==> src/rtl/pulse_gate_pkg.sv <==
// Shared types and default sizing for the pulse-counter measurement sequencer.
// Latency: n/a (types and constants only).
// Backpressure: n/a.
package pulse_gate_pkg;

    localparam int DEF_CNT_W      = 16;
    localparam int DEF_GATE_W     = 24;
    localparam int DEF_SETTLE_CYC = 4;

    typedef enum logic [2:0] {
        ST_IDLE   = 3'd0,
        ST_CLEAR  = 3'd1,
        ST_GATE   = 3'd2,
        ST_SETTLE = 3'd3,
        ST_LATCH  = 3'd4
    } state_t;

endpackage

==> src/rtl/pulse_gate_ctrl_timer.sv <==
// Loadable down-counter shared by the gate and settle phases.
// Latency: load takes effect on the next edge; o_zero decodes the held count.
// Backpressure: none; counts only while i_run is high and holds at zero.
module gate_timer #(
    parameter int W = 24
) (
    input  logic         i_clk,
    input  logic         i_rst_n,
    input  logic         i_load,
    input  logic [W-1:0] i_load_val,
    input  logic         i_run,
    output logic         o_zero
);

    logic [W-1:0] r_cnt;

    // Load has priority; otherwise decrement while running, saturating at zero.
    always_ff @(posedge i_clk or negedge i_rst_n) begin
        if (!i_rst_n) begin
            r_cnt <= '0;
        end else if (i_load) begin
            r_cnt <= i_load_val;
        end else if (i_run && (r_cnt != '0)) begin
            r_cnt <= r_cnt - {{(W-1){1'b0}}, 1'b1};
        end
    end

    assign o_zero = (r_cnt == '0);

endmodule

==> src/rtl/pulse_gate_ctrl.sv <==
// Measurement sequencer: clear counter, gate for G cycles, settle, latch count.
// Latency: result strobe G+SETTLE_CYC+2 cycles after the start-sampling edge.
// Backpressure: none; start ignored while busy, abort returns to idle next edge.
module pulse_gate_ctrl
    import pulse_gate_pkg::*;
#(
    parameter int CNT_W      = DEF_CNT_W,
    parameter int GATE_W     = DEF_GATE_W,
    parameter int SETTLE_CYC = DEF_SETTLE_CYC
) (
    input  logic              i_clk,
    input  logic              i_rst_n,
    input  logic              i_start,
    input  logic              i_abort,
    input  logic              i_cont,
    input  logic [GATE_W-1:0] i_gate_len,
    input  logic [CNT_W-1:0]  i_pulse_cnt,
    output logic              o_cnt_en,
    output logic              o_cnt_clr,
    output logic [CNT_W-1:0]  o_result,
    output logic              o_result_vld,
    output logic              o_ovf,
    output logic              o_busy
);

    // Timer is loaded with length-1 so that o_zero marks the last cycle of a phase.
    localparam logic [GATE_W-1:0] ONE       = {{(GATE_W-1){1'b0}}, 1'b1};
    localparam logic [GATE_W-1:0] SETTLE_LD = GATE_W'(SETTLE_CYC - 1);

    state_t             r_state;
    state_t             w_next;
    logic               r_start;
    logic               r_wrap;
    logic               r_cnt_en;
    logic               r_cnt_clr;
    logic               r_result_vld;
    logic               r_ovf;
    logic               r_busy;
    logic [CNT_W-1:0]   r_result;

    logic               w_zero;
    logic               w_load;
    logic               w_run;
    logic [GATE_W-1:0]  w_load_val;
    logic               w_monitor;
    logic               w_wrap_now;

    // Phase timer: gate length in CLEAR, settle length on the last gate cycle.
    gate_timer #(
        .W (GATE_W)
    ) u_timer (
        .i_clk      (i_clk),
        .i_rst_n    (i_rst_n),
        .i_load     (w_load),
        .i_load_val (w_load_val),
        .i_run      (w_run),
        .o_zero     (w_zero)
    );

    // Timer control and wrap detection derived from the current state.
    always_comb begin
        w_load     = 1'b0;
        w_load_val = SETTLE_LD;
        w_run      = 1'b0;
        w_monitor  = (r_state == ST_GATE) || (r_state == ST_SETTLE);
        w_wrap_now = w_monitor && (i_pulse_cnt == {CNT_W{1'b1}});
        if (r_state == ST_CLEAR) begin
            w_load     = 1'b1;
            // A zero length still opens the gate for one cycle.
            w_load_val = (i_gate_len == '0) ? '0 : (i_gate_len - ONE);
        end else if ((r_state == ST_GATE) && w_zero) begin
            w_load     = 1'b1;
            w_load_val = SETTLE_LD;
        end else begin
            w_run = w_monitor;
        end
    end

    // Next-state logic; abort overrides every transition.
    always_comb begin
        w_next = r_state;
        case (r_state)
            ST_IDLE:   if (r_start) w_next = ST_CLEAR;
            ST_CLEAR:  w_next = ST_GATE;
            ST_GATE:   if (w_zero) w_next = ST_SETTLE;
            ST_SETTLE: if (w_zero) w_next = ST_LATCH;
            ST_LATCH:  w_next = i_cont ? ST_CLEAR : ST_IDLE;
            default:   w_next = ST_IDLE;
        endcase
        if (i_abort) begin
            w_next = ST_IDLE;
        end
    end

    // State register plus start capture; start is only taken while staying idle.
    always_ff @(posedge i_clk or negedge i_rst_n) begin
        if (!i_rst_n) begin
            r_state <= ST_IDLE;
            r_start <= 1'b0;
        end else begin
            r_state <= w_next;
            r_start <= i_start && !i_abort && (w_next == ST_IDLE);
        end
    end

    // Sticky wrap flag, cleared at the start of each measurement.
    always_ff @(posedge i_clk or negedge i_rst_n) begin
        if (!i_rst_n) begin
            r_wrap <= 1'b0;
        end else if (r_state == ST_CLEAR) begin
            r_wrap <= 1'b0;
        end else if (w_wrap_now) begin
            r_wrap <= 1'b1;
        end
    end

    // Registered outputs decoded from the next state so they align with it.
    always_ff @(posedge i_clk or negedge i_rst_n) begin
        if (!i_rst_n) begin
            r_cnt_en     <= 1'b0;
            r_cnt_clr    <= 1'b0;
            r_busy       <= 1'b0;
            r_result_vld <= 1'b0;
            r_result     <= '0;
            r_ovf        <= 1'b0;
        end else begin
            r_cnt_en     <= (w_next == ST_GATE);
            r_cnt_clr    <= (w_next == ST_CLEAR);
            r_busy       <= (w_next != ST_IDLE);
            r_result_vld <= (w_next == ST_LATCH);
            if (w_next == ST_LATCH) begin
                r_result <= i_pulse_cnt;
                r_ovf    <= r_wrap || w_wrap_now;
            end
        end
    end

    assign o_cnt_en     = r_cnt_en;
    assign o_cnt_clr    = r_cnt_clr;
    assign o_busy       = r_busy;
    assign o_result_vld = r_result_vld;
    assign o_result     = r_result;
    assign o_ovf        = r_ovf;

endmodule

==> config.mk <==
export PLATFORM = asap7
export DESIGN_NAME = pulse_gate_ctrl
export DESIGN_NICKNAME = d
export VERILOG_FILES = /design/src/rtl/pulse_gate_pkg.sv /design/src/rtl/pulse_gate_ctrl_timer.sv /design/src/rtl/pulse_gate_ctrl.sv
export SDC_FILE = /design/constraint.sdc
export NUM_CORES = 1
export LEC_CHECK = 0
export ABC_AREA = 1
export BUFFER_PORTS_ARGS = -buffer_cell BUFx2_ASAP7_75t_R
export CAP_MARGIN = 20
export CORE_MARGIN = 1
export CORE_UTILIZATION = 52
export CORNER = BC
export CTS_CLUSTER_DIAMETER = 8
export DETAILED_ROUTE_END_ITERATION = 12
export HOLD_SLACK_MARGIN = 3.0
export MAX_ROUTING_LAYER = M5
export PLACE_DENSITY = 0.78
export RECOVER_POWER = 100
export REMOVE_ABC_BUFFERS = 1
export SKIP_LAST_GASP = 1
export SYNTH_ARGS = -nofsm -noshare
export SYNTH_HDL_FRONTEND = slang
export SYNTH_SLANG_ARGS = --single-unit
==> constraint.sdc <==
# times in ps, capacitances in fF
create_clock -name i_clk -period 240 [get_ports i_clk]
set_clock_uncertainty 10 [all_clocks]
set_input_delay 12 -clock i_clk [delete_from_list [all_inputs] [get_ports i_clk]]
set_output_delay 12 -clock i_clk [all_outputs]
set_load 2 [all_outputs]
---- Word level (Yosys, flattened, before mapping) ----
Cells that the tools add are included.
word-level totals
  logic and storage cells ................. 52
  output and inout port bits .............. 21
  RAM bits ................................ 0
  register bits after elaboration ......... 50
  bits of input ports ..................... 45
  bits in read-only memories .............. 0
  bits in latches ......................... 0
  memories kept ........................... 0
operators by class
  magnitude comparators ................... 0
  multiply operators ...................... 0
  bitwise gates (word level) .............. 0
  add/subtract/negate cells ............... 2
  divide/modulo/power cells ............... 0
  multiplexer cells ....................... 16
  shift operators ......................... 0
  reduce and logical (&&, ||, !) cells .... 16
  equal/unequal tests ..................... 8
operator list
  kind                   number
  $mux 24                4
  $logic_not 24->1       2
  $sub 24x1->24 const B  2
  $reduce_bool 24->1     1
  $eq 16x16->1 const B   1
  $pmux 3 s5             1
  $mux 3                 4
  $eq 3x2->1 const B     3
  $mux 1                 7
  $eq 3x1->1 const B     2
  $eq 3x3->1 const B     2
  $logic_not 3->1        2
  $logic_and 1x1->1      5
  $reduce_bool 2->1      2
  $reduce_bool 3->1      1
  $logic_or 1x1->1       2
  $logic_not 1->1        1

---- Longest topological paths before layout ----
Gate-level depths: netlist of the first run.
  depth in word-level cells ............... 7
  mapped depth ............................ 11
  mapped depth without buffers ............ 10

---- Cells and area by module ----
From an unflattened synthesis of the first run, not the netlist that was laid out.
second synthesis, totals
  cells, all modules ...................... 503
  area, all modules ....................... 62.854 µm²
by module, submodules not included
  module           area each (µm²)  seq. area each (µm²)  times used  cells an instance
  gate_timer       31.580           9.098                 1           257
  pulse_gate_ctrl  31.274           9.477                 1           246

---- Worst setup path after synthesis of the first run ----
OpenSTA, ideal clock, no wires.
  path type ............................... register -> register
  from .................................... register u_timer.r_cnt[0]
  to ...................................... register u_timer.r_cnt[23]
  arrival ................................. 230.8 ps
  period minus slack after synthesis ...... 256.1 ps
  stages on the path, launching flop included .. 11
  library setup time ...................... 15.3 ps
  setup slack ............................. -16.1 ps
  required time ........................... 214.7 ps
  buffers on the path ..................... 1
  cell sequence ........................... DFFASRHQNx1 NAND2x2 NOR2x2 NAND2x2 NOR2x2 NAND2x2 INVx3 AOI21x1 BUFx4f AOI21x1 OAI21x1
on the way
  longest elaborated chain between the ends .. 6
  elaborated cells between the ends (all ways) .. 12
  those cells by class .................... add/sub (1); mux (6); reduce/logical (5)
RTL lines
  element                                                line                         source
  start: declaration                                     pulse_gate_ctrl_timer.sv:15  logic [W-1:0] r_cnt;
  start signal: assignment                               pulse_gate_ctrl_timer.sv:22  r_cnt <= i_load_val;
  start signal: assignment                               pulse_gate_ctrl_timer.sv:24  r_cnt <= r_cnt - {{(W-1){1'b0}}, 1'b1};
  branches (longest 6 deep; another with $sub 24x1->24)  -
Several ways; the timed one is not identified. The select of a mux whose other input is x is not followed.
A chain may end at the register's enable or synchronous reset.

---- Worst setup path in the final report of the first run ----
  from .................................... register r_state[0]
  to ...................................... register u_timer.r_cnt[12]
on the way
  longest elaborated chain between the ends .. 6
  elaborated cells between the ends (all ways) .. 13
  those cells by class .................... eq/ne (3); mux (6); reduce/logical (4)
RTL lines
  element                                                line                                          source
  start: declaration                                     pulse_gate_ctrl.sv:30                         state_t r_state;
  start signal: assignment                               pulse_gate_ctrl.sv:101                        r_state <= w_next;
  $eq 3x2->1, on equally long branches                   pulse_gate_ctrl.sv:65, pulse_gate_ctrl.sv:71
  $logic_or 1x1->1 or $logic_and 1x1->1 (tied branches)  pulse_gate_ctrl.sv:65, pulse_gate_ctrl.sv:71
  $mux 1                                                 pulse_gate_ctrl.sv:71                         end else if ((r_state == ST_GATE) && w_zero) begin
  $mux 1                                                 pulse_gate_ctrl.sv:67                         if (r_state == ST_CLEAR) begin
  $logic_and 1x1->1                                      pulse_gate_ctrl_timer.sv:23                   end else if (i_run && (r_cnt != '0)) begin
  $reduce_bool 2->1 (no line)                            -
Parallel ways exist; a longest one is shown, timed or not.

==> flow_metrics.env, run 1 <==
export IMPL_place_hpwl_microns=764.5
export IMPL_hold_violations=0
export IMPL_die_w_microns=12.07
export IMPL_async_flop_share_pct=100.0
export IMPL_cts_htree_levels=2
export IMPL_ir_drop_v=0.006193
export IMPL_cts_sinks=49
export IMPL_r2r_setup_slack_ps=7
export IMPL_internal_power_mw=0.7118
export IMPL_regToRegStartpoint="r_state[0]"
export IMPL_p_leak_nw=42.69
export IMPL_cap_violations=0
export IMPL_viasPerCell=6.091
export IMPL_grt_pass1_wl_mm=1.938
export IMPL_area_growth_pct=38.50
export IMPL_cp_end_kind="flop"
export IMPL_slowest_stage="DFFASRHQNx1"
export IMPL_syn_inst=398
export IMPL_seqCellArea_sq_um=18.57
export IMPL_setup_viol=0
export IMPL_wl_per_cell_microns=1.565
export IMPL_place_ws_ps=2.629
export IMPL_cp_cell_sequence="INVx1 -> AND3x2 -> INVx1 -> AOI21x1 -> BUFx6f -> OAI21x1 -> BUFx2 -> AOI21x1"
export IMPL_hp_class="in2async"
export IMPL_maxSlewHeadroom_pct=64.79
export IMPL_port_buffers=65
export IMPL_comb_power_share_pct=49.6
export IMPL_worst_slack_ps=7.127
export IMPL_drive_gt1_share_pct=43.20
export IMPL_netlist_area_sq_um=52.75
export IMPL_switching_share_pct=38.70
export IMPL_numCtsBuffers=5
export IMPL_grtUsageTotal_pct=12.98
export IMPL_seqPwrFrac_pct=37.9
export IMPL_yosysSeqAreaShare_pct=35.21
export IMPL_row_count=37
export IMPL_die_h_microns=12.07
export IMPL_period_share_pct=97.03
export IMPL_ys_ff_latch=49
export IMPL_ff2ff_path_depth=8
export IMPL_crit_family="buffers and inverters"
export IMPL_clock_latency_ps=45
export IMPL_finalWirelength_mm=1.152
export IMPL_cts_tree="done"
export IMPL_path_clk_slew_ps=36
export IMPL_drtPass1Iterations=4
export IMPL_syn_area_per_cell_sq_um=0.1325
export IMPL_gp_congestion=0.6162
export IMPL_fill_cells=450
export IMPL_cts_max_path_buffers=2
export IMPL_grt_start_max_net_pins=35
export IMPL_arrival_ps=253
export IMPL_fin_util_pct=72.81
export IMPL_finalSetupTns_ps=0
export IMPL_multiInputGateArea_sq_um=30.01
export IMPL_clockPowerShare_pct=12.6
export IMPL_switchingPower_mw=0.4495
export IMPL_dpl_cell_count=593
export IMPL_final_nets=706
export IMPL_timing_hold_ws_ps=3.478
export IMPL_drtIter0Drc=71
export IMPL_critPathMaxFanout=22
export IMPL_clockRootBuffer="BUFx2"
export IMPL_drc=0
export IMPL_clock_fmax_mhz=4294
export IMPL_vias=4483
export IMPL_ios=66
export IMPL_layout_min_cycle_time_ps=232.9
export IMPL_die_area_sq_um=145.7
export IMPL_grt_pass1_vias=4385
export IMPL_slew_viol_final=0
export IMPL_synthFlopType="DFFASRHQNx1"
export IMPL_power_density_nw_per_um2=15900
export IMPL_yosys_warnings=1
export IMPL_synth_top_area_share_pct=35.21
export IMPL_synth_area_leaders="DFFASRHQNx1 (35%), AOI21x1 (12%), AND3x1 (8.5%)"
export IMPL_synth_distinct_cells=29
export IMPL_initial_utilization_pct=52.57
export IMPL_startpoint_type="flop"
export IMPL_drtAntennaViolNets=0
export IMPL_tightest_slew_ps=112.7
export IMPL_synth_most_common_cell="AOI21x1"
export IMPL_path_class="reg2reg"
export IMPL_reg2reg_to="u_timer.r_cnt[12]"
export IMPL_outcome="finished, final reports clean"
export IMPL_grt_ovfl_total=0
export IMPL_synth_common_cells="AOI21x1 (54), AND3x1 (51), INVx1 (51)"
export IMPL_critPathBufInv=4
export IMPL_synth_top_area_cell="DFFASRHQNx1"
export IMPL_max_stage_delay_ps=53
export IMPL_stdcell_count=736
export IMPL_crit_required_ps=260
export IMPL_core_area_sq_um=100.3
export IMPL_antenna_cells=0
## power by group through the flow
stage	clock, mW	combinational (mW)	sequential (mW)
2_1_floorplan	0	0.371	0.463
3_3_place_gp	0	0.497	0.448
3_5_place_dp	0	0.501	0.452
4_1_cts	0.147	0.546	0.442
5_1_grt	0.155	0.600	0.446
6_report	0.146	0.576	0.440
## placed cells by master, fill, tap and decap left out
cell type,count
AO21x1,21
NOR2x2,3
BUFx6f,7
BUFx3,29
AND4x1,9
OR3x1,1
NAND3x1,5
OAI21x1,19
DFFASRHQNx1,49
BUFx2,193
OA21x2,2
XNOR2x2,10
NOR2x1,25
XOR2x2,13
NAND2x2,8
TIEHIx1,49
INVx1,51
INVx3,3
AND2x2,12
AND3x1,50
AND5x1,1
OA211x2,2
INVx5,1
NOR3x1,5
AOI21x1,54
OR2x2,1
AND2x4,1
NAND2x1,36
OR4x1,1
AND3x2,1
## kinds of logic after synthesis
group	Yosys count	share of synthesized area, %
AO/OA/AOI/OAI	98	20.45
XOR/XNOR	23	6.993
buffers and inverters	68	7.850
flip-flops	49	35.21
other	1	0.08292
AND/OR/NAND/NOR	159	29.41
## final cells by class
| type | instances | area share [%] |
|---|---|---|
| clock buffer | 5 | 0.4989 |
| clock inverter | 3 | 0.3393 |
| inverter | 52 | 3.153 |
| multi-input combinational | 280 | 41.07 |
| sequential | 49 | 25.42 |
| tap | 74 | 2.954 |
| tie | 49 | 2.934 |
| timing repair buffer | 224 | 23.63 |
## worst max path at each step
| stage | slack [ps] | startpoint | to | cells after the start |
|---|---|---|---|---|
| 3_5_place_dp | 3 | u_timer.r_cnt[5] | r_start | 11 |
| 6_report | 7 | r_state[0] | u_timer.r_cnt[12] | 8 |
| 2_1_floorplan | -66 | u_timer.r_cnt[0] | u_timer.r_cnt[23] | 9 |
| 3_3_place_gp | 10 | u_timer.r_cnt[5] | r_start | 11 |
| 4_1_cts | 1 | u_timer.r_cnt[13] | o_cnt_clr | 10 |
| 5_1_grt | -0.7 | u_timer.r_cnt[9] | r_start | 11 |
## routing by layer
layer  share of wire (%)  wire length [microns]  global-route usage [%]  vias up
M2                    31                    362                   19.69     2351
M3                    54                    626                   22.73      299
M4                   9.3                    107                   2.092       47
M5                   4.9                     56                   3.569        0
M6                     0                      0                       -        0
M1                     -                      -                       -     1786
M7                     0                      0                       -        -
## flip-flops by register name, indices dropped and copies added, names as in the netlist
| name | flops |
|---|---|
| o_busy | 1 |
| o_cnt_clr | 1 |
| o_cnt_en | 1 |
| o_ovf | 1 |
| o_result | 16 |
| o_result_vld | 1 |
| r_start | 1 |
| r_state | 2 |
| r_wrap | 1 |
| u_timer.r_cnt | 24 |
## tightest hold or removal path: cells and delay by family
| kind | cells | cell delay (ps) |
|---|---|---|
| buf+inv | 5 | 69 |
## metrics by stage
stage / area, sq um / power, mW
floorplan: 53.01 / 0.8342
global placement: 62.30 / 0.9454
detailed placement: 62.30 / 0.9532
CTS: 71.91 / 1.135
global route: 73.06 / 1.201
finish: 73.06 / 1.161
## repair_timing
action | CTS | global route
setup buffers | 2 | 11
hold buffers | 121 | 1
hold endpoints to repair | 98 | 1
endpoints found under the setup margin | 1 | 33
pin swaps | 1 | 4
resized for setup | 0 | 3
Power figures use the tool's default switching activity.
==> run 2, diff against run 1 <==
--- a/config.mk
+++ b/config.mk
@@ -5,17 +5,17 @@
 export SDC_FILE = /design/constraint.sdc
 export NUM_CORES = 1
 export LEC_CHECK = 0
-export ABC_AREA = 1
 export BUFFER_PORTS_ARGS = -buffer_cell BUFx2_ASAP7_75t_R
 export CAP_MARGIN = 20
 export CORE_MARGIN = 1
-export CORE_UTILIZATION = 52
+export CORE_UTILIZATION = 53
 export CORNER = BC
+export CTS_BUF_LIST = BUFx8_ASAP7_75t_R
 export CTS_CLUSTER_DIAMETER = 8
 export DETAILED_ROUTE_END_ITERATION = 12
 export HOLD_SLACK_MARGIN = 3.0
 export MAX_ROUTING_LAYER = M5
-export PLACE_DENSITY = 0.78
+export PLACE_DENSITY = 0.8
 export RECOVER_POWER = 100
 export REMOVE_ABC_BUFFERS = 1
 export SKIP_LAST_GASP = 1
==> run 2 against run 1 <==
Against the previous run: routed wire length fell by 6.0%; non-clock buffer count shrank 61; largest cell class unchanged; via count shrank 8.6%; highest routed layer unchanged; the run now ends with setup timing unresolved; clock power grew 47%; die area fell by 10%.
==> flow_metrics.env, run 2 <==
export IMPL_outcome="finished, violations left"
export IMPL_violations="setup timing"
export IMPL_startpoint_type="flop"
export IMPL_yosysSeqAreaShare_pct=39.42
export IMPL_final_common_cell="BUFx2"
export IMPL_drtIter0Drc=105
export IMPL_regMostFlops="u_timer.r_cnt"
export IMPL_drc=0
export IMPL_fill_cells=419
export IMPL_initial_utilization_pct=54.63
export IMPL_synth_distinct_cells=39
export IMPL_layout_min_cycle_time_ps=242.2
export IMPL_grt_pass1_wl_mm=1.743
export IMPL_final_nets=582
export IMPL_maxSlewHeadroom_pct=48.59
export IMPL_arrival_ps=256
export IMPL_hold_violations=0
export IMPL_port_buffers=65
export IMPL_whs_path_depth=5
export IMPL_final_cell_area_sq_um=63.63
export IMPL_synth_common_cells="DFFASRHQNx1 (49), INVx1 (46), NAND2x1 (33)"
export IMPL_cp_cell_sequence="AND5x2 -> AND5x2 -> AND4x1 -> BUFx3 -> AOI21x1 -> BUFx6f -> OA21x2 -> OAI22x1"
export IMPL_period_share_pct=100.9
export IMPL_fin_util_pct=73.77
export IMPL_die_h_microns=11.43
export IMPL_path_class="reg2reg"
export IMPL_postPlaceCellArea_sq_um=57.52
export IMPL_dpl_cell_count=533
export IMPL_reg2reg_to="u_timer.r_cnt[7]"
export IMPL_async_flop_share_pct=100.0
export IMPL_drive_gt1_share_pct=45.17
export IMPL_die_area_sq_um=130.6
export IMPL_cts_htree_levels=2
export IMPL_setup_viol=10
export IMPL_vias=4096
export IMPL_drtAntennaViolNets=0
export IMPL_synth_top_area_share_pct=39.42
export IMPL_max_stage_delay_ps=47
export IMPL_crit_family="simple AND/OR/NAND/NOR gates"
export IMPL_netlist_area_sq_um=47.12
export IMPL_hp_class="in2reg"
export IMPL_grtUsageTotal_pct=12.88
export IMPL_cp_end_kind="flop"
export IMPL_tightest_slew_ps=164.5
export IMPL_place_hpwl_microns=751.8
export IMPL_power_density_nw_per_um2=16700
export IMPL_clockRootBuffer="BUFx8"
export IMPL_crit_required_ps=253
export IMPL_ir_drop_v=0.005071
export IMPL_synth_most_common_cell="DFFASRHQNx1"
export IMPL_p_leak_nw=35.68
export IMPL_area_growth_pct=35.02
export IMPL_finalWirelength_mm=1.083
export IMPL_die_w_microns=11.43
export IMPL_largest_register_ffs=24
export IMPL_r2r_setup_slack_ps=-2
export IMPL_cts_sinks=49
export IMPL_grt_start_max_net_pins=50
export IMPL_cts_tree="done"
export IMPL_syn_area_per_cell_sq_um=0.1407
export IMPL_drtPass1Iterations=4
export IMPL_worst_slack_ps=-2.216
export IMPL_critPathBufInv=2
export IMPL_place_ws_ps=-8.097
export IMPL_cts_max_path_buffers=2
export IMPL_path_clk_slew_ps=16
export IMPL_regToRegStartpoint="u_timer.r_cnt[3]"
export IMPL_clock_latency_ps=39
export IMPL_numCtsBuffers=5
export IMPL_ios=66
export IMPL_synth_area_leaders="DFFASRHQNx1 (39%), NAND2x1 (6.1%), OA21x2 (5.6%)"
export IMPL_clock_fmax_mhz=4129
export IMPL_p_total_mw=1.063
export IMPL_wl_per_cell_microns=1.787
export IMPL_grt_ovfl_total=0
export IMPL_row_count=34
export IMPL_slew_viol_final=0
export IMPL_stdcell_count=606
export IMPL_grt_pass1_vias=3739
export IMPL_antenna_cells=0
export IMPL_finalSetupTns_ps=-9.910
export IMPL_slowest_stage="DFFASRHQNx1"
export IMPL_final_cell_mix="BUFx2 (121), DFFASRHQNx1 (49), TIEHIx1 (49)"
export IMPL_ff2ff_path_depth=8
export IMPL_core_area_sq_um=86.26
export IMPL_gp_congestion=0.6003
export IMPL_yosys_warnings=1
export IMPL_timing_hold_ws_ps=1.974
export IMPL_viasPerCell=6.759
export IMPL_rsz0062_at_grt="true"
export IMPL_ys_ff_latch=49
export IMPL_hold_path_endpoint="u_timer.r_cnt[14]"
export IMPL_min_delay_start="i_gate_len[14]"
export IMPL_synth_top_area_cell="DFFASRHQNx1"
export IMPL_synthFlopType="DFFASRHQNx1"
export IMPL_crit_top_cell="AND5x2"
export IMPL_cap_violations=0
export IMPL_critPathMaxFanout=7
export IMPL_syn_inst=335
==> run 2: cell types whose count changed after synthesis, moves of 11 or more <==
cell	before	now
OR3x1	1	15
NOR2x1	25	5
XOR2x2	13	2
AND3x1	51	13
AO22x1	0	14
AOI21x1	54	4
OA21x2	2	26
==> run 2: worst reg2reg max path: stages (launching register included) <==
cell	delay (ps)
DFFASRHQNx1	47
AND5x2	34
AND5x2	31
AND4x1	27
BUFx3	16
AOI21x1	16
BUFx6f	21
OA21x2	16
OAI22x1	10
==> run 2: layout make-up <==
type	count	area (sq um)	share of cell area, %
timing repair buffer	163	12.85	20.19
tap	68	1.983	3.116
inverter	46	2.012	3.162
clock inverter	3	0.2479	0.3896
clock buffer	5	0.8748	1.375
tie	49	2.143	3.368
sequential	49	18.57	29.19
multi-input combinational	223	24.95	39.21
==> run 2: kinds of logic (layout without fill, tap and decap cells) <==
logic type                Yosys count  in the layout  share of synthesized area [%]
buffers and inverters              62            217                          7.550
xor gates and xnor gates           18             18                          6.126
and+or+nand+nor                   108            108                          22.83
DFF                                49             49                          39.42
other                               1             49                        0.09282
AOI/OAI and AO/OA                  97             97                          23.98
==> run 2: repair_timing <==
action	in CTS	in global routing
setup buffers	2	6
cloned	2	0
setup endpoints to repair	42	23
resized for setup	1	2
hold endpoints to repair	81	2
pin swaps	12	5
hold buffers	53	2
==> run 2: worst max path at each step <==
stage | endpoint | depth (start not counted) | from
floorplan | o_result[0] | 6 | u_timer.r_cnt[0]
global placement | u_timer.r_cnt[13] | 8 | u_timer.r_cnt[1]
detailed placement | u_timer.r_cnt[22] | 8 | u_timer.r_cnt[1]
CTS | u_timer.r_cnt[20] | 8 | u_timer.r_cnt[0]
global route | u_timer.r_cnt[8] | 8 | u_timer.r_cnt[3]
finish | u_timer.r_cnt[7] | 8 | u_timer.r_cnt[3]
==> run 2: power by group <==
part	leakage, nW	total, mW	internal (mW)	switching [mW]
Combinational	29.0	0.411	0.220	0.191
Clock	0.940	0.214	0.102	0.112
Sequential	5.74	0.437	0.373	0.0644
Total	35.7	1.06	0.695	0.367
==> run 2: per-layer routing <==
layer	vias to the layer above	track usage, %	part of all wire, %	wire length (microns)
M1	1542	-	-	-
M2	2192	22.69	36	393
M3	331	20.77	51	551
M4	31	2.435	10	113
M5	0	2.177	2.3	25
M6	0	-	0	0
M7	-	-	0	0
==> run 3, diff against run 2 <==
--- a/config.mk
+++ b/config.mk
@@ -13,6 +13,7 @@
 export CTS_BUF_LIST = BUFx8_ASAP7_75t_R
 export CTS_CLUSTER_DIAMETER = 8
 export DETAILED_ROUTE_END_ITERATION = 12
+export GPL_TIMING_DRIVEN = 0
 export HOLD_SLACK_MARGIN = 3.0
 export MAX_ROUTING_LAYER = M5
 export PLACE_DENSITY = 0.8
==> run 3 against run 2 <==
Against the previous run: the flow still finishes with violations (setup timing); hold slack got worse by 0.19 ps; register-to-register slack better by 2 ps; global-route usage rose by 0.051 points; count of clock-buffer cells in the layout unchanged; final cell count decreased by 3.6%; power down 3.6%; critical path depth down 1; sequential power rose by 3%; routed wire length fell by 2.4%; final area decreased by 2.6%; combinational power decreased by 10%.
==> flow_metrics.env, run 3 (same netlist as run 2, synthesis figures left out) <==
export IMPL_outcome="finished, violations left"
export IMPL_violations="setup timing"
export IMPL_cts_sinks=49
export IMPL_timing_hold_ws_ps=1.781
export IMPL_crit_path_end="u_timer.r_cnt[0]"
export IMPL_period_share_pct=100.1
export IMPL_worst_slack_ps=-0.1618
export IMPL_initial_utilization_pct=54.63
export IMPL_die_area_sq_um=130.6
export IMPL_final_nets=560
export IMPL_reg2reg_to="u_timer.r_cnt[0]"
export IMPL_cap_violations=0
export IMPL_gp_congestion=0.5954
export IMPL_path_depth=7
export IMPL_row_count=34
export IMPL_path_class="reg2reg"
export IMPL_hold_violations=0
export IMPL_grt_pass1_wl_mm=1.758
export IMPL_fin_util_pct=71.82
export IMPL_setup_viol=1
export IMPL_wl_per_cell_microns=1.810
export IMPL_r2r_setup_slack_ps=-0.2
export IMPL_slew_viol_final=0
export IMPL_postPlaceCellArea_sq_um=54.60
export IMPL_fill_cells=446
export IMPL_drtIter0Drc=76
export IMPL_critPathMaxFanout=9
export IMPL_crit_family="simple AND/OR/NAND/NOR gates"
export IMPL_cp_cell_sequence="AND5x2 -> AND5x2 -> AND4x2 -> AO21x2 -> BUFx6f -> AO221x1 -> OA21x2"
export IMPL_drtAntennaViolNets=0
export IMPL_arrival_ps=256
export IMPL_wl_m3_microns=538
export IMPL_drtPass1Iterations=3
export IMPL_startpoint_type="flop"
export IMPL_slowest_stage="DFFASRHQNx1"
export IMPL_hp_class="in2async"
export IMPL_vias=3922
export IMPL_dr_wl_m4_microns=109
export IMPL_regToRegStartpoint="u_timer.r_cnt[0]"
export IMPL_die_h_microns=11.43
export IMPL_path_clk_slew_ps=15
export IMPL_maxSlewHeadroom_pct=46.78
export IMPL_dpl_cell_count=501
export IMPL_drive_gt1_share_pct=43.02
export IMPL_area_growth_pct=31.47
export IMPL_grt_start_max_net_pins=50
export IMPL_grt_ovfl_total=0
export IMPL_viasPerCell=6.716
export IMPL_ff2ff_path_depth=7
export IMPL_core_area_sq_um=86.26
export IMPL_tightest_slew_ps=170.3
export IMPL_regMostFlops="u_timer.r_cnt"
export IMPL_critPathLaunch="u_timer.r_cnt[0]"
export IMPL_antenna_cells=0
export IMPL_numCtsBuffers=5
export IMPL_cp_end_kind="flop"
export IMPL_cts_htree_levels=2
export IMPL_max_stage_delay_ps=46
export IMPL_final_cell_area_sq_um=61.95
export IMPL_power_density_nw_per_um2=16530
export IMPL_clockRootBuffer="BUFx8"
export IMPL_port_buffers=65
export IMPL_final_cell_mix="BUFx2 (116), DFFASRHQNx1 (49), TIEHIx1 (49)"
export IMPL_critPathBufInv=1
export IMPL_cts_max_path_buffers=2
export IMPL_place_hpwl_microns=669.4
export IMPL_stdcell_count=584
export IMPL_clock_latency_ps=38
export IMPL_ios=66
export IMPL_grt_pass1_vias=3711
export IMPL_ir_drop_v=0.004962
export IMPL_largest_register_ffs=24
export IMPL_cts_tree="done"
export IMPL_p_total_mw=1.024
export IMPL_clock_fmax_mhz=4164
export IMPL_die_w_microns=11.43
export IMPL_p_leak_nw=33.67
export IMPL_layout_min_cycle_time_ps=240.2
export IMPL_wl_m2_microns=385
export IMPL_drc=0
export IMPL_finalSetupTns_ps=-0.1618
export IMPL_crit_required_ps=256
export IMPL_finalWirelength_mm=1.057
export IMPL_place_ws_ps=-95.78
export IMPL_rsz0062_at_grt="true"
export IMPL_crit_top_cell="AND5x2"
export IMPL_grtUsageTotal_pct=12.93
export IMPL_final_common_cell="BUFx2"
run 3: worst min-delay path by stage:
| stage | to | slack (ps) | cells past startpoint |
|---|---|---|---|
| after floorplan | o_busy | -15 | 0 |
| after global placement | r_start | 14 | 2 |
| after detailed placement | r_start | 14 | 2 |
| after CTS | o_result[6] | 3 | 4 |
| after global routing | o_result[12] | 3 | 4 |
| final | o_result[8] | 2 | 2 |
run 3: worst register-to-register path: stages, from the launching register on:
cell and delay [ps]:
DFFASRHQNx1 46, AND5x2 33, AND5x2 33, AND4x2 33, AO21x2 21, BUFx6f 17, AO221x1 19, OA21x2 16
run 3: what timing repair did:
| item | CTS | global route |
|---|---|---|
| setup buffers | 18 | 3 |
| resized for setup | 7 | 2 |
| gates cloned | 2 | 1 |
| setup endpoints to repair | 44 | 21 |
| hold endpoints to repair | 78 | 0 |
| pin swaps | 6 | 2 |
| hold buffers | 51 | 0 |
run 3: final cells by class:
type | count | area (sq um) | share of cell area, %
timing repair buffer | 138 | 10.67 | 17.23
sequential | 49 | 18.57 | 29.98
multi-input combinational | 226 | 25.47 | 41.12
tap | 68 | 1.983 | 3.201
tie | 49 | 2.143 | 3.460
clock inverter | 3 | 0.2187 | 0.3530
clock buffer | 5 | 0.8748 | 1.412
inverter | 46 | 2.012 | 3.248
run 3: metal layers:
layer	part of all wire (%)	track usage [%]
M4	10	2.134
M7	0	-
M5	2.4	1.772
M6	0	-
M3	51	21.10
M2	36	23.12
run 3: power breakdown:
part | internal [mW] | switching (mW)
Clock | 0.101 | 0.107
Combinational | 0.196 | 0.173
Sequential | 0.373 | 0.0745
Total | 0.670 | 0.354
